--- config.mk ---
export PLATFORM = asap7
export DESIGN_NAME = adc_sample_reader
export DESIGN_NICKNAME = d
export VERILOG_FILES = /design/src/rtl/adc_sample_reader.sv
export SDC_FILE = /design/constraint.sdc
export NUM_CORES = 1
export LEC_CHECK = 0
export ABC_AREA = 1
export BUFFER_PORTS_ARGS = -buffer_cell BUFx4_ASAP7_75t_R
export CAP_MARGIN = 20
export CORE_MARGIN = 2.5
export CORE_UTILIZATION = 45
export CORNER = BC
export DETAILED_ROUTE_END_ITERATION = 8
export GPL_TIMING_DRIVEN = 0
export PLACE_DENSITY = 0.66
export SLEW_MARGIN = 5
export SYNTH_ARGS = -nofsm -noshare
export SYNTH_HDL_FRONTEND = slang
export SYNTH_SLANG_ARGS = --single-unit
--- constraint.sdc ---
# times in ps, capacitances in fF
create_clock -name clk -period 277 [get_ports clk]
set_clock_uncertainty 10 [all_clocks]
set_input_delay 41.55 -clock clk [delete_from_list [all_inputs] [get_ports clk]]
set_output_delay 41.55 -clock clk [all_outputs]
set_load 1 [all_outputs]
--- src/rtl/adc_sample_reader.sv ---
// Purpose:      Captures one DATA_W-bit serial frame (MSB first) from the filter on each falling edge of
//               new_data, and queues the captured words in a show-ahead FIFO for the host.
// Latency:      cs_n falls START_DLY+1 cycles after new_data falls. The FIFO push happens on the edge where cs_n rises.
// Backpressure: m_valid/m_ready drain the FIFO. A word captured while the FIFO is full is dropped, unless a
//               pop happens on the same edge. A dropped word sets overflow. A trigger seen while busy sets missed.
// Ports:
//   clk, rst_n             clock; synchronous active-low reset
//   new_data, sdi          trigger flag (falling edge) and serial data from the filter
//   cs_n, sclk             serial port controls toward the filter
//   m_data, m_valid        FIFO head word and its valid flag
//   m_ready                consumer accepts the head word
//   fifo_count             number of words held
//   busy, missed, overflow frame in progress; sticky error flags
//   flag_clr               one-cycle pulse that clears missed and overflow
module adc_sample_reader #(
    parameter int DATA_W     = 12,
    parameter int START_DLY  = 4,
    parameter int CS_SETUP   = 5,
    parameter int SCLK_HALF  = 5,
    parameter int CS_HOLD    = 5,
    parameter int FIFO_DEPTH = 8
) (
    input  logic                          clk,
    input  logic                          rst_n,
    input  logic                          new_data,
    input  logic                          sdi,
    output logic                          cs_n,
    output logic                          sclk,
    output logic [DATA_W-1:0]             m_data,
    output logic                          m_valid,
    input  logic                          m_ready,
    output logic [$clog2(FIFO_DEPTH):0]   fifo_count,
    output logic                          busy,
    output logic                          missed,
    output logic                          overflow,
    input  logic                          flag_clr
);

    localparam int AW      = $clog2(FIFO_DEPTH);
    localparam int M1      = (START_DLY > CS_SETUP) ? START_DLY : CS_SETUP;
    localparam int M2      = (SCLK_HALF > CS_HOLD) ? SCLK_HALF : CS_HOLD;
    localparam int CNT_MAX = (M1 > M2) ? M1 : M2;
    localparam int CW      = $clog2(CNT_MAX + 1);
    localparam int BW      = $clog2(DATA_W + 1);

    localparam logic [CW-1:0] WAIT_LAST  = CW'(START_DLY - 1);
    localparam logic [CW-1:0] SETUP_LAST = CW'(CS_SETUP - 1);
    localparam logic [CW-1:0] HALF_LAST  = CW'(SCLK_HALF - 1);
    localparam logic [CW-1:0] HOLD_LAST  = CW'(CS_HOLD - 1);

    typedef enum logic [2:0] {S_IDLE, S_WAIT, S_SETUP, S_HI, S_LO, S_HOLD} state_t;

    state_t             state, state_nxt;
    logic [CW-1:0]      cnt;
    logic [BW-1:0]      bit_cnt;
    logic [DATA_W-1:0]  shreg;
    logic               nd_q;
    logic               trig;
    logic               push, pop, full, wr_en;
    logic [AW-1:0]      wr_ptr, rd_ptr;
    logic [DATA_W-1:0]  mem [FIFO_DEPTH];

    assign trig = nd_q & ~new_data;

    // Next-state and port outputs. The outputs decode the state register only, so they are glitch-free.
    always_comb begin
        state_nxt = state;
        cs_n      = 1'b1;
        sclk      = 1'b0;
        busy      = (state != S_IDLE);
        case (state)
            S_IDLE:  if (trig) state_nxt = S_WAIT;
            S_WAIT:  if (cnt == WAIT_LAST) state_nxt = S_SETUP;
            S_SETUP: begin
                cs_n = 1'b0;
                if (cnt == SETUP_LAST) state_nxt = S_HI;
            end
            S_HI: begin
                cs_n = 1'b0;
                sclk = 1'b1;
                if (cnt == HALF_LAST) state_nxt = S_LO;
            end
            S_LO: begin
                cs_n = 1'b0;
                if (cnt == HALF_LAST) state_nxt = (bit_cnt == BW'(DATA_W)) ? S_HOLD : S_HI;
            end
            S_HOLD: begin
                cs_n = 1'b0;
                if (cnt == HOLD_LAST) state_nxt = S_IDLE;
            end
            default: state_nxt = S_IDLE;
        endcase
    end

    // The completed word is pushed on the same edge that leaves HOLD, which is the edge where cs_n rises.
    assign push    = (state == S_HOLD) && (cnt == HOLD_LAST);
    assign m_valid = (fifo_count != '0);
    assign pop     = m_valid & m_ready;
    assign full    = (fifo_count == (AW+1)'(FIFO_DEPTH));
    // When the FIFO is full, a pop on the same edge frees the slot that this push reuses.
    assign wr_en   = push & (~full | pop);
    assign m_data  = m_valid ? mem[rd_ptr] : '0;

    always_ff @(posedge clk) begin
        if (!rst_n) begin
            state   <= S_IDLE;
            cnt     <= '0;
            bit_cnt <= '0;
            shreg   <= '0;
            nd_q    <= 1'b0;
        end else begin
            state <= state_nxt;
            nd_q  <= new_data;
            // The phase counter restarts at every state change and sits at zero while idle.
            if (state_nxt != state || state == S_IDLE) cnt <= '0;
            else                                       cnt <= cnt + CW'(1);
            if (state == S_IDLE) bit_cnt <= '0;
            // Sample sdi once, on the first cycle of each sclk-high phase.
            if (state == S_HI && cnt == '0) begin
                shreg   <= {shreg[DATA_W-2:0], sdi};
                bit_cnt <= bit_cnt + BW'(1);
            end
        end
    end

    always_ff @(posedge clk) begin
        if (!rst_n) begin
            wr_ptr     <= '0;
            rd_ptr     <= '0;
            fifo_count <= '0;
            missed     <= 1'b0;
            overflow   <= 1'b0;
        end else begin
            if (wr_en) wr_ptr <= wr_ptr + AW'(1);
            if (pop)   rd_ptr <= rd_ptr + AW'(1);
            case ({wr_en, pop})
                2'b10:   fifo_count <= fifo_count + (AW+1)'(1);
                2'b01:   fifo_count <= fifo_count - (AW+1)'(1);
                default: fifo_count <= fifo_count;
            endcase
            // A set event has priority over a clear in the same cycle.
            if (trig && state != S_IDLE) missed <= 1'b1;
            else if (flag_clr)           missed <= 1'b0;
            if (push && full && !pop)    overflow <= 1'b1;
            else if (flag_clr)           overflow <= 1'b0;
        end
    end

    // Storage is not reset. The pointers and the count define which entries are valid.
    always_ff @(posedge clk) begin
        if (wr_en) mem[wr_ptr] <= shreg;
    end

endmodule
# Yosys cells after proc, flatten, opt, wreduce, memory -nomap -nowiden
# Memories as Yosys holds them, arrays and structs flattened. A register that Yosys moved wholly into a read port is not among the register bits.
# Index checks and enable logic that the tools add are counted.
[op_classes]
n_reduce_logical = 17
eq_ne = 12
n_addsub = 6
bitwise_logic = 7
muxes = 21
[ops]
columns = ["cell", "n"]
rows = [
  ["3-bit two-way mux", 9],
  ["3-bit case mux with 6 select lines", 1],
  ["12-bit two-way mux", 1],
  ["3-bit by 1-bit adder with 3-bit output (second input constant)", 3],
  ["3-bit by 2-bit == test with 1-bit output (second input constant)", 3],
  ["3-bit == test (second input constant)", 3],
  ["4-bit by 1-bit adder with 4-bit output (second input constant)", 2],
  ["4-bit == test (second input constant)", 2],
  ["4-bit two-way mux", 2],
  ["4-bit case mux with 2 select lines", 1],
  ["2-bit nonzero test", 4],
  ["1-bit two-way mux", 7],
  ["3-bit zero test", 2],
  ["1-bit logical AND", 5],
  ["4-bit nonzero test", 1],
  ["4-bit OR reduction", 1],
  ["4-bit by 1-bit subtractor with 4-bit output (second input constant)", 1],
  ["1-bit AND", 3],
  ["3-bit by 1-bit == test with 1-bit output (second input constant)", 1],
  ["3-bit != test", 1],
  ["1-bit inverter", 3],
  ["3-bit nonzero test", 1],
  ["2-bit by 1-bit == test with 1-bit output (second input constant)", 1],
  ["2-bit == test (second input constant)", 1],
  ["4 further kinds", 4],
]
[word_totals]
memories = 1
ramBits = 96
word_cells = 74
register_bits = 35
inputBits = 6
output_inout_bits = 22
[mem_list]
columns = ["memory", "words", "width", "rd", "rd_ports_with_merged_regs", "wr", "line", "text"]
rows = [
  ["mem", 8, 12, 1, 1, 1, "61", "logic [DATA_W-1:0] mem [FIFO_DEPTH];"],
]

# Logic depth before layout (Yosys ltp)
# Gate-level depths: netlist of the first run.
[depth]
ltp_word = 7
depth_mapped = 10
ltp_nobuf = 9

# Worst setup path before layout of the first run
# OpenSTA, ideal clock, no wires.
[synth_timing]
path_type = "register -> register"
from = "register cnt[2]"
to = "register wr_ptr[2]"
slack_ps = 50.1
n_path_buf = 1
setup_ps = 15.2
t_required_ps = 251.8
stages_incl_launch_ff = 9
arrival_ps = 201.6
synth_period_minus_slack_ps = 226.9
cell_sequence = "DFFHQNx1 > INVx2 > NAND3x1 > NOR2x2 > NAND2x2 > NOR2x2 > NAND2x2 > BUFx6f > AND3x2"
[synth_between]
elab_chain_len = 3
[synth_lines]
columns = ["element", "line", "text"]
rows = [
  ["start, declared", "54", "logic [CW-1:0] cnt;"],
  ["start signal, assigned", "116", "else cnt <= cnt + CW'(1);"],
  ["3-bit == test", "96", "assign push = (state == S_HOLD) && (cnt == HOLD_LAST);"],
  ["1-bit logical AND", "96", ""],
  ["1-bit AND", "101", "assign wr_en = push & (~full | pop);"],
  ["end signal, assigned", "134", "if (wr_en) wr_ptr <= wr_ptr + AW'(1);"],
  ["end, declared", "60", "logic [AW-1:0] wr_ptr, rd_ptr;"],
]
# No other way between the ends.
# A chain may end at the register's enable or synchronous reset.

==> results.md, run 1 <==
- The flow ran to the end, but the final reports show violations.
- The final reports fail on negative setup slack.
- The die is 19.42 um tall.
- The register bit count reported by yosys is around 130.
- The number of placed cells counting well taps is 854.
- Summed over all cells, the static leakage comes to roughly 79 nW.
- Clock-pin slew was measured on the worst setup and hold paths at 12 ps.
- At the worst endpoint, the arrival time is about 230 ps.
- The first global-routing pass estimated 3125 um of wire.
- The count of placed standard cells in the final layout, fillers left out is roughly 900.
- STA classifies the critical path endpoint as an output pin.
- With fillers left out, the area of the finished cells amounts to 108.4 um^2.
- Max-cap violations in this run came to 0.
- The largest individual stage delay along the critical path comes from the cell DFFHQNx1.
- The final-report max-slew violation count came to 0.
- The final wirelength is about 2000 um.
- The maximum number of pins on one net before global-route repair is 17.
- Clock tree synthesis inserted a total of 17 buffers.
- STA puts the critical path data required time at 225 ps.
- The capturing point of the worst reg2reg path is mem[5][0].
- After detailed routing, the average wire length per cell comes to 2.264 um.
- The endpoint of the worst setup timing path is m_data[9].
- The net count of the finished layout is roughly 800.
- The H-tree depth is 4.
- The via count is approximately 6500.
- The residual DRC count is 0.
- The worst IR drop on VDD is 8440 uV.
- The area of placed instances is 99.39 um^2.
- The minimum setup slack among reg-to-reg paths is about 27 ps.
- The final total power is 2.574 mW.
- The hold violation count in the final report was 0.
- The synthesized area divided by synthesized cell count is 0.1295 um^2.
- The per-cell via count in the routed design is a little over 7.
- After legalization and detailed placement, the total HPWL measured 1465 um.
- The last weighted congestion value of the routability-driven placer is 0.5530.
- The fraction of the yosys area taken by sequential cells is 41.74%.
- The first detailed-routing pass took 3 iterations.
- In the finished design, the share of the clock period the worst path needs comes to 100.1%.
- From synthesis to final layout, the design area changed by 15.79%.
- The smallest setup slack after layout is -0.3724 ps.
- In this design, the stage delay of the slowest critical-path cell is 40 ps.
- The die outline area is 377.2 um^2.
- In this run the power density over the cells is 23750 mW/mm^2.
- The share of post-route cells with drive strength above 1 is between 30% and 40%.
- The insertion delay to the later sink of the worst-skew pair is just over 60 ps.
- The synthesized netlist occupies a cell area of 93.60 um^2.
- The maximum fanout along the worst path is 5.
- The total core area is approximately 200 um^2.
- For this block, the initial DRC count from the detailed router was 145.
- The maximum root-to-sink buffer count is 2.
- Setup repair after global routing could not meet its margin everywhere.
- The critical path goes through BUFx3, BUFx6f, BUFx6f, AO21x1, AO21x1, NAND2x1, OAI21x1, NOR2x1, BUFx4f.
- The clock sink total is about 130.
- The critical path crosses 9 cells after its start point.
- The number of ports placed on the die boundary is 28.
- The floorplan step set the die width to roughly 19 um.
- For this run, the number of Yosys warnings is 1.
- The sort of element at the start of the critical path is a flop.
- The repair_antennas step left the layout with diodes totalling 0.
- For the finished layout, the period the worst path requires is 277.4 ps.
- The count of input and output buffers is 27.
- The sum of buffers and inverters on the critical path is 4.
- The starting utilization of the core area is 46.41%.
- The worst hold path belongs to the class in2reg.
- The depth of the worst register-to-register path is 8.
- The post-synth net total is 730.
- The maximum clock rate is 3605 MHz.
- The total global-route track usage is under 10%.
- The cell class contributing the biggest share of worst-path delay is buffers and inverters.
- The synthesized netlist contains 31 unique library cells.
- In this run the tightest slew margin relative to its limit is 80.10%.
- The detail route stage leaves a number of antenna-violating nets equal to 0.
- The row count is 52.
- The slew at the pin closest to its max-slew limit is 63.69 ps.
- The via count of the first global-routing pass is ~6000.
- The cell sitting at the root of the clock tree is a BUFx4.
- The TritonCTS clock tree is done.
- The worst setup path is of the reg2out kind.
- The total overflow left after global routing is 0.
- Setup violations remaining at the end of the flow were counted as 2.
- The gate count after technology mapping is 723.
- The startpoint identified for the worst register-to-register timing path is cnt[2].
-- placed cells by master, fill, tap and decap left out, types with 2 or more instances in the layout --
cell type / n
DFFHQNx1: 132
OR4x1: 2
BUFx2: 23
BUFx12: 3
OAI21x1: 53
BUFx4f: 17
NOR2x1: 33
INVx2: 4
AOI211x1: 3
INVx1: 40
BUFx6f: 17
BUFx4: 18
BUFx10: 16
NAND3x1: 4
INVx3: 7
BUFx24: 2
BUFx3: 17
AND3x1: 28
AO21x1: 131
OA21x2: 93
AOI21x1: 7
NOR3x1: 2
OR2x2: 2
NAND2x1: 111
DFFHQNx2: 2
NOR2x2: 3
INVx5: 2
NAND2x2: 10
BUFx12f: 2
AND2x2: 7
-- power breakdown --
part | internal, mW | total [mW] | switching [mW]
registers | 0.762 | 0.778 | 0.0162
logic | 0.473 | 0.942 | 0.468
clock network | 0.537 | 0.854 | 0.316
-- how the worst min path moves through the flow --
| stage | startpoint | to | slack, ps | cells past startpoint |
|---|---|---|---|---|
| 2_1_floorplan | shreg[0] | mem[3][0] | 28 | 1 |
| 3_3_place_gp | shreg[2] | mem[2][2] | 29 | 1 |
| 3_5_place_dp | shreg[3] | mem[3][3] | 29 | 1 |
| 4_1_cts | flag_clr | missed | 4 | 4 |
| 5_1_grt | flag_clr | missed | 3 | 4 |
| 6_report | flag_clr | missed | 6 | 4 |
-- worst register-to-register path, delay by kind of cell, from the launching register on --
| kind | cells | stage delay [ps] |
|---|---|---|
| AND/OR/NAND/NOR | 5 | 120 |
| flip-flops | 1 | 51 |
| buffers and inverters | 2 | 39 |
| AO/OA/AOI/OAI | 1 | 20 |
-- area by class of cell --
class,count,area (um^2)
clock inverters,8,0.6415
flip-flops and latches,134,39.10
multi-input cells,496,48.52
fillers,984,93.28
plain buffers,46,5.059
repair buffers,45,4.636
clock buffers,24,5.132
well taps,104,3.033
inverters,47,2.260
-- per-layer routing --
| metal | global-route usage, % | wire, um | vias to the layer above |
|---|---|---|---|
| M6 | 0 | 0 | 0 |
| M5 | 1.304 | 25 | 0 |
| M3 | 12.84 | 1022 | 291 |
| M7 | 0 | 0 | - |
| M2 | 14.62 | 835 | 3587 |
| M4 | 2.034 | 164 | 28 |
| M1 | - | - | 2547 |
-- through the flow --
stage | util, % | setup TNS (ps) | worst slack, ps | hold slack [ps]
5_1_grt | 53.74 | -72.45 | -8.566 | 3.314
4_1_cts | 52.95 | -29.08 | -4.698 | 3.944
6_report | 53.74 | -0.5456 | -0.3724 | 6.185
3_3_place_gp | 49.28 | 0 | 29.32 | 28.65
3_5_place_dp | 49.28 | 0 | 28.37 | 29.30
2_1_floorplan | - | 0 | 50.15 | 28.25
-- cells in the mapped netlist --
master    instances  area share [%]
AND3x1           28             2.6
OAI21x1          53             6.6
INVx2             2            0.12
DFFHQNx1        134              42
NOR2x1           33             3.1
AO32x1            1            0.12
OA211x2           1            0.12
BUFx3            11             1.0
AO21x1          131              12
OR2x2             2            0.19
AOI211x1          3            0.56
NAND2x2           9             1.4
INVx1            43             2.0
BUFx6f            3            0.47
OA21x2           93              10
BUFx4f            3            0.37
NOR3x1            2            0.34
AND2x2            7            0.65
NAND3x2           1            0.31
INVx6             1            0.12
AOI21x1           7            0.87
FAx1              1            0.22
XNOR2x2           1            0.17
BUFx2            29             2.3
NAND2x1         112              10
AND3x2            1            0.11
XOR2x2            1            0.17
INVx4             1           0.093
NAND3x1           4            0.69
OR4x1             2            0.22
NOR2x2            3            0.47
-- logic make-up after synthesis --
| group | after synthesis | share of synthesized area (%) |
|---|---|---|
| xor+xnor | 2 | 0.3427 |
| fa+ha+maj | 1 | 0.2181 |
| flops | 134 | 41.74 |
| simple gates | 204 | 20.55 |
| buf+inv | 93 | 6.480 |
| compound gates | 289 | 30.67 |
-- sequential cells by signal (all words and copies together), names as in the netlist, 3 cells and up, named ones only --
register,cells
mem,96
shreg,12
bit_cnt,4
fifo_count,4
cnt,3
rd_ptr,3
state,3
wr_ptr,3
-- what timing repair did --
item	in CTS	in global routing
hold buffers	5	0
endpoints found under the hold margin	4	0
setup endpoints to repair	13	12
pin swaps	1	18
resized for setup	40	31
cloned	0	7
setup buffers	4	2
(Power assumes the default switching activity.)
==> inputs of run 2 (changes only) <==
- BUFFER_PORTS_ARGS: -buffer_cell BUFx4_ASAP7_75t_R -> -buffer_cell BUFx2_ASAP7_75t_R
- CORE_UTILIZATION: 45 -> 62
- PLACE_DENSITY: 0.66 -> 0.85
==> results.md, run 2 (same netlist as run 1, synthesis figures left out) <==
- The die outline area came to 298.8 um^2 (was 377.2 um^2).
- The highest metal layer with signal wires was M5 (unchanged).
- The maximum root-to-sink buffer count was 2 (unchanged).
- The global-route wire length before repair came to 2973 um (was 3125 um).
- The master of the slowest instance on the critical path is DFFHQNx2 (was DFFHQNx1).
- Unrepaired setup endpoints after global routing: yes (unchanged).
- The clock transition time at the flip-flop clock pins of the worst setup and hold paths was 11 ps (was 12 ps).
- The sort of element at the start of the critical path was a flop (unchanged).
- The hold violation count in the final report is 0 (unchanged).
- The number of flip-flops under the largest register name came to 96 (unchanged).
- The count of input and output buffers was 27 (unchanged).
- The register name with the most flops is mem (unchanged).
- The class of the most critical hold timing path is in2reg (unchanged).
- The portion of the clock cycle consumed by the worst path in the final layout is 101.2% (was 100.1%).
- The cell chosen for the clock root is BUFx4 (unchanged).
- The number of nets at the end of the flow is 788 (was 794).
- The static power due to leakage is 76.89 nW (was 79.31 nW).
- The wire length on M2 was 682 um (was 835 um).
- Leading registers by flop count: mem (96), shreg (12) (unchanged).
- The final wirelength came to 1894 um (was 2047 um).
- The count of placed standard cells in the final layout, fillers left out is 882 (was 904).
- The H-tree depth came to 4 (unchanged).
- The final-report max-slew violation count came to 0 (unchanged).
- The starting utilization of the core area is 64.56% (was 46.41%).
- The width of the die came to 17.29 um (was 19.42 um).
- The clock sink total is 134 (unchanged).
- The final total power came to 2.466 mW (was 2.574 mW).
- The number of maximum-capacitance violations is 0 (unchanged).
- The final non-filler cell area came to 106.1 um^2 (was 108.4 um^2).
- The total core area is 145.0 um^2 (was 201.7 um^2).
- The row count is 44 (was 52).
- The via count was 6479 (was 6453).
- The total power density per cell area is 23240 mW/mm^2 (was 23750 mW/mm^2).
- The total iterations of the first detailed-routing run came to 4 (was 3).
- The number of routed nets with antenna violations was 0 (unchanged).
- The detailed router's first-iteration violation count was 138 (was 145).
- The number of antenna repair diodes is 0 (unchanged).
- The number of ports placed on the die boundary was 28 (unchanged).
- The cell class contributing the biggest share of worst-path delay is flip-flops (was buffers and inverters).
- Critical-path cell list: INVx3, BUFx2, AO21x1, AO21x1, NAND2x1, OAI21x1, NOR2x1, BUFx2 (was BUFx3, BUFx6f, BUFx6f, AO21x1, AO21x1, NAND2x1, OAI21x1, NOR2x1, BUFx4f).
- The sum of M3 wire segment lengths after detailed routing is 968 um (was 1022 um).
- The area growth from synthesis to layout is 13.36% (was 15.79%).
- The total global-route track usage is 7.654% (was 6.375%).
- The worst IR drop on VDD is 8604 uV (was 8440 uV).
- The maximum number of pins on one net before global-route repair was 17 (unchanged).
- The setup violation total in the final timing report is 9 (was 2).
- The final standard cell utilization of the core is 73.19% (was 53.74%).
- The sum of negative setup slack is -11.91 ps (was -0.5456 ps).
- Failing checks: negative setup slack (unchanged).
- The number of placed cells counting well taps came to 838 (was 854).
- The TritonCTS clock tree is done (unchanged).
- The area of placed instances is 98.14 um^2 (was 99.39 um^2).
- The worst slack on hold paths came to 0.5722 ps (was 6.185 ps).
- The residual DRC count was 0 (unchanged).
- The kind of end point of the critical path was an output pin (unchanged).
- The critical path data arrival time came to 229 ps (was 226 ps).
- Status: finished, violations left (unchanged).
- The sum of buffers and inverters on the critical path is 3 (was 4).
- The maximum clock rate is 3569 MHz (was 3605 MHz).
- The minimum clock period after layout is 280.2 ps (was 277.4 ps).
- The last weighted congestion value of the routability-driven placer is 0.5868 (was 0.5530).
- The per-cell via count in the routed design is 7.346 (was 7.138).
- Highest-count cells in the layout ignoring fill and taps: 131 x AO21x1, 131 x DFFHQNx1, 111 x NAND2x1, 93 x OA21x2, 53 x OAI21x1 (was 132 x DFFHQNx1, 131 x AO21x1, 111 x NAND2x1, 93 x OA21x2, 53 x OAI21x1).
- The vertical die dimension is 17.29 um (was 19.42 um).
- The slew at the pin closest to its max-slew limit is 57.70 ps (was 63.69 ps).
- The via count of the first global-routing pass is 6006 (was 6028).
- The maximum fanout along the worst path is 5 (unchanged).
- The M4 routed wirelength is 213 um (was 164 um).
- The path type of the worst setup path is reg2out (unchanged).
- The half-perimeter wire length after placement is 1380 um (was 1465 um).
- The required time at the worst-slack endpoint is 225 ps (about the same).
- The remaining global-route overflow is 0 (unchanged).
- The longest individual stage delay on the worst path is 51 ps (was 40 ps).
- The insertion delay to the later sink of the worst-skew pair came to 64 ps (was 62 ps).
- The smallest setup slack after layout was -3.201 ps (was -0.3724 ps).
- The per-cell routed wire length came to 2.147 um (was 2.264 um).
- The post-place setup slack is 28.15 ps (was 28.37 ps).
- The number of inserted filler cells in the final layout is 677 (was 984).
- The share of post-route cells with drive strength above 1 was 31.11% (was 31.50%).
- The minimum setup slack among reg-to-reg paths is 27 ps (about the same).
- The number of buffers added by the clock tree synthesis step is 17 (unchanged).
- The tightest slew margin relative to the limit is 81.97% (was 80.10%).
==> run 2: cell types whose count changed in the layout (fill, tap and decap cells not counted), sizes merged <==
| cell | before | now |
|---|---|---|
| INV | 55 | 49 |
==> run 2: final cells by class <==
class	count	area [um^2]	share of cell area [%]
buffer	46	4.622	4.356
inverter	47	2.274	2.143
multi-input combinational	496	48.52	45.73
clock buffer	30	5.832	5.496
timing repair buffer	39	3.033	2.858
clock inverter	2	0.1458	0.1374
sequential	134	39.12	36.86
tap	88	2.566	2.418
==> run 2: worst register-to-register path: stages (launching register included) <==
cell and delay, ps:
DFFHQNx1 51, INVx2 12, NAND3x1 19, NOR2x2 23
NAND2x2 24, NOR2x2 29, NAND2x2 26, BUFx3 26
OA21x2 20
==> run 2: power by group <==
| part | internal [mW] | switching [mW] |
|---|---|---|
| Combinational | 0.368 | 0.443 |
| Clock | 0.578 | 0.294 |
| Sequential | 0.763 | 0.0190 |
| Total | 1.71 | 0.756 |
==> run 2: worst paths after layout <==
kind,start,cells after the start,endpoint
worst max register to register,cnt[2],8,mem[7][4]
worst min register to register,shreg[1],1,mem[3][1]
worst min-delay path,flag_clr,4,missed
worst max-delay path,flop,8,m_data[1]
==> run 2: layer usage <==
metal  track usage [%]  up-vias
M1                   -     2535
M5               1.645        0
M7                   0        -
M6                   0        0
M2               16.70     3537
M3               15.81      373
M4               2.744       34
==> run 2: repair_timing <==
item,4_1_cts,5_1_grt
hold buffers,5,0
pin swaps,0,6
setup buffers,3,3
setup endpoints to repair,13,12
cloned,0,1
resized for setup,23,17
hold endpoints to repair,4,0
==> inputs of run 3 (changes only) <==
- PLACE_DENSITY: 0.85 -> 0.84
==> results.md, run 3 (same netlist as run 1, synthesis figures left out) <==
- The insertion delay to the later sink of the worst-skew pair is 63 ps (was 64 ps).
- The number of placed cells counting well taps is 838 (unchanged).
- The final-report max-slew violation count is 0 (unchanged).
- The class of the most critical hold timing path is in2reg (unchanged).
- The per-cell via count in the routed design is 7.293 (was 7.346).
- The TritonCTS clock tree is done (unchanged).
- The via count of the first global-routing pass was 5974 (was 6006).
- The share of post-route cells with drive strength above 1 is 30.90% (was 31.11%).
- The final standard cell utilization of the core is 72.49% (was 73.19%).
- The clock transition time at the flip-flop clock pins of the worst setup and hold paths is 11 ps (about the same).
- The smallest setup slack after layout is 3.997 ps (was -3.201 ps).
- The vertical die dimension was 17.29 um (unchanged).
- The total power density per cell area is 22250 mW/mm^2 (was 23240 mW/mm^2).
- The depth of the worst register-to-register path came to 8 (unchanged).
- The portion of the clock cycle consumed by the worst path in the final layout is 98.56% (was 101.2%).
- The area growth from synthesis to layout came to 12.27% (was 13.36%).
- The setup violation total in the final timing report is 0 (was 9).
- The number of antenna repair diodes is 0 (unchanged).
- The tightest slew margin relative to the limit is 82.27% (was 81.97%).
- The sum of negative setup slack is 0 ps (was -11.91 ps).
- The half-perimeter wire length after placement is 1388 um (was 1380 um).
- The total core area is 145.0 um^2 (unchanged).
- The M4 routed wirelength was 202 um (was 213 um).
- The wire length on M2 came to 680 um (was 682 um).
- The critical path data arrival time is 221 ps (was 229 ps).
- The die outline area was 298.8 um^2 (unchanged).
- The capturing point of the worst reg2reg path was mem[5][0] (was mem[7][4]).
- The sort of element at the start of the critical path is a flop (unchanged).
- The share of total power in the clock network is 32.8% (was 35.4%).
- The maximum root-to-sink buffer count is 2 (unchanged).
- The total global-route track usage is 7.547% (was 7.654%).
- The net switching power is 0.7321 mW (was 0.7559 mW).
- Leading registers by flop count: mem (96), shreg (12) (unchanged).
- The kind of end point of the critical path is an output pin (unchanged).
- The total iterations of the first detailed-routing run is 3 (was 4).
- The minimum clock period after layout is 273.0 ps (was 280.2 ps).
- The switching power as a share of total power came to 31.30% (was 30.66%).
- The residual DRC count was 0 (unchanged).
- The worst IR drop on VDD is 6243 uV (was 8604 uV).
- The last weighted congestion value of the routability-driven placer is 0.5766 (was 0.5868).
- The per-cell routed wire length is 2.114 um (was 2.147 um).
- Highest-count cells in the layout ignoring fill and taps: 132 x DFFHQNx1, 131 x AO21x1, 111 x NAND2x1, 93 x OA21x2, 54 x BUFx2 (was 131 x AO21x1, 131 x DFFHQNx1, 111 x NAND2x1, 93 x OA21x2, 53 x OAI21x1).
- The maximum clock rate came to 3663 MHz (was 3569 MHz).
- The number of buffers added by the clock tree synthesis step is 17 (unchanged).
- Status: completed (was finished, violations left).
- The required time at the worst-slack endpoint came to 225 ps (about the same).
- The minimum setup slack among reg-to-reg paths came to 30 ps (was 27 ps).
- The combinational fraction of design power is 33.9% (was 32.9%).
- The count of input and output buffers is 27 (unchanged).
- Unrepaired setup endpoints after global routing: yes (unchanged).
- The reg-to-reg critical path startpoint is cnt[2] (unchanged).
- The cell chosen for the clock root was BUFx4 (unchanged).
- The row count is 44 (unchanged).
- The number of inserted filler cells in the final layout is 735 (was 677).
- The post-place setup slack is 29.70 ps (was 28.15 ps).
- The H-tree depth is 4 (unchanged).
- The number of routed nets with antenna violations is 0 (unchanged).
- The final wirelength is 1862 um (was 1894 um).
- The path type of the worst setup path was reg2out (unchanged).
- The starting utilization of the core area is 64.56% (unchanged).
- The launch point of the worst hold path is new_data (was flag_clr).
- The maximum fanout along the worst path is 10 (was 5).
- The remaining global-route overflow was 0 (unchanged).
- The maximum number of pins on one net before global-route repair came to 17 (unchanged).
- The library cell used most frequently in the layout, excluding fill and tap cells, is DFFHQNx1.
- The sequential share of power is 33.3% (was 31.7%).
- The register name with the most flops is mem (unchanged).
- The number of maximum-capacitance violations is 0 (unchanged).
- The slew at the pin closest to its max-slew limit was 56.75 ps (was 57.70 ps).
- The number of nets at the end of the flow is 787 (was 788).
- The static power due to leakage came to 75.59 nW (was 76.89 nW).
- The clock sink total is 134 (unchanged).
- The count of placed standard cells in the final layout, fillers left out is 881 (was 882).
- The number of ports placed on the die boundary is 28 (unchanged).
- The detailed router's first-iteration violation count is 149 (was 138).
- The via count is 6425 (was 6479).
- The global-route wire length before repair is 2930 um (was 2973 um).
- The number of flip-flops under the largest register name is 96 (unchanged).
- The hold path endpoint is missed (unchanged).
- The width of the die was 17.29 um (unchanged).
- The sum of M3 wire segment lengths after detailed routing is 952 um (was 968 um).
- The hold violation count in the final report is 0 (unchanged).
- The worst slack on hold paths is 4.006 ps (was 0.5722 ps).
- The cell depth of the worst min-delay path is 4 (unchanged).
- The total internal power is 1.607 mW (was 1.710 mW).
## run 3: layout make-up
type                    count  area, um^2  share of cell area (%)
inverters                  47       2.260                   2.150
repair buffers             38       2.858                   2.719
clock buffers              32       5.161                   4.911
multi-input cells         496       48.52                   46.17
well taps                  88       2.566                   2.442
plain buffers              46       4.622                   4.398
flip-flops and latches    134       39.10                   37.21
## run 3: routing by layer
layer	up-vias	track usage, %	share of wire, %
M1	2533	-	-
M2	3508	16.59	37
M3	349	15.55	51
M4	35	2.809	11
M5	0	1.431	1.4
M6	0	0	0
M7	-	0	0
## run 3: per-stage QoR
stage | power [mW] | cell area (um^2)
finish | 2.339 | 105.1
CTS | 2.319 | 104.5
floorplan | 1.335 | 93.60
global placement | 1.514 | 98.14
detailed placement | 1.525 | 98.14
global route | 2.403 | 105.1
## run 3: timing repair
item,4_1_cts,5_1_grt
endpoints found under the setup margin,13,12
hold buffers,5,1
gates resized for setup,21,16
setup buffers,4,1
pin swaps,1,1
hold endpoints to repair,5,1
## run 3: worst max path at each step
stage,from,end,slack [ps],cells past startpoint
after floorplan,cnt[2],wr_ptr[2],50,8
after global placement,cnt[2],mem[7][6],32,8
after detailed placement,cnt[2],mem[7][6],30,8
after CTS,flop,m_data[9],0.2,7
after global routing,flop,m_data[10],-5,7
final,flop,m_data[10],4,7
## run 3: power groups by stage
stage	Clock [mW]	Combinational (mW)	Sequential, mW
2_1_floorplan	0	0.533	0.801
3_3_place_gp	0	0.711	0.803
3_5_place_dp	0	0.721	0.804
4_1_cts	0.768	0.771	0.779
5_1_grt	0.795	0.828	0.780
6_report	0.766	0.793	0.780
## run 3: critical path, cell delays in order, from the launching register on
cell and delay (ps):
DFFHQNx1 44, BUFx3 24, BUFx3 23, AO21x1 19, NAND2x1 13, OAI21x1 10
NOR2x1 8, BUFx2 14
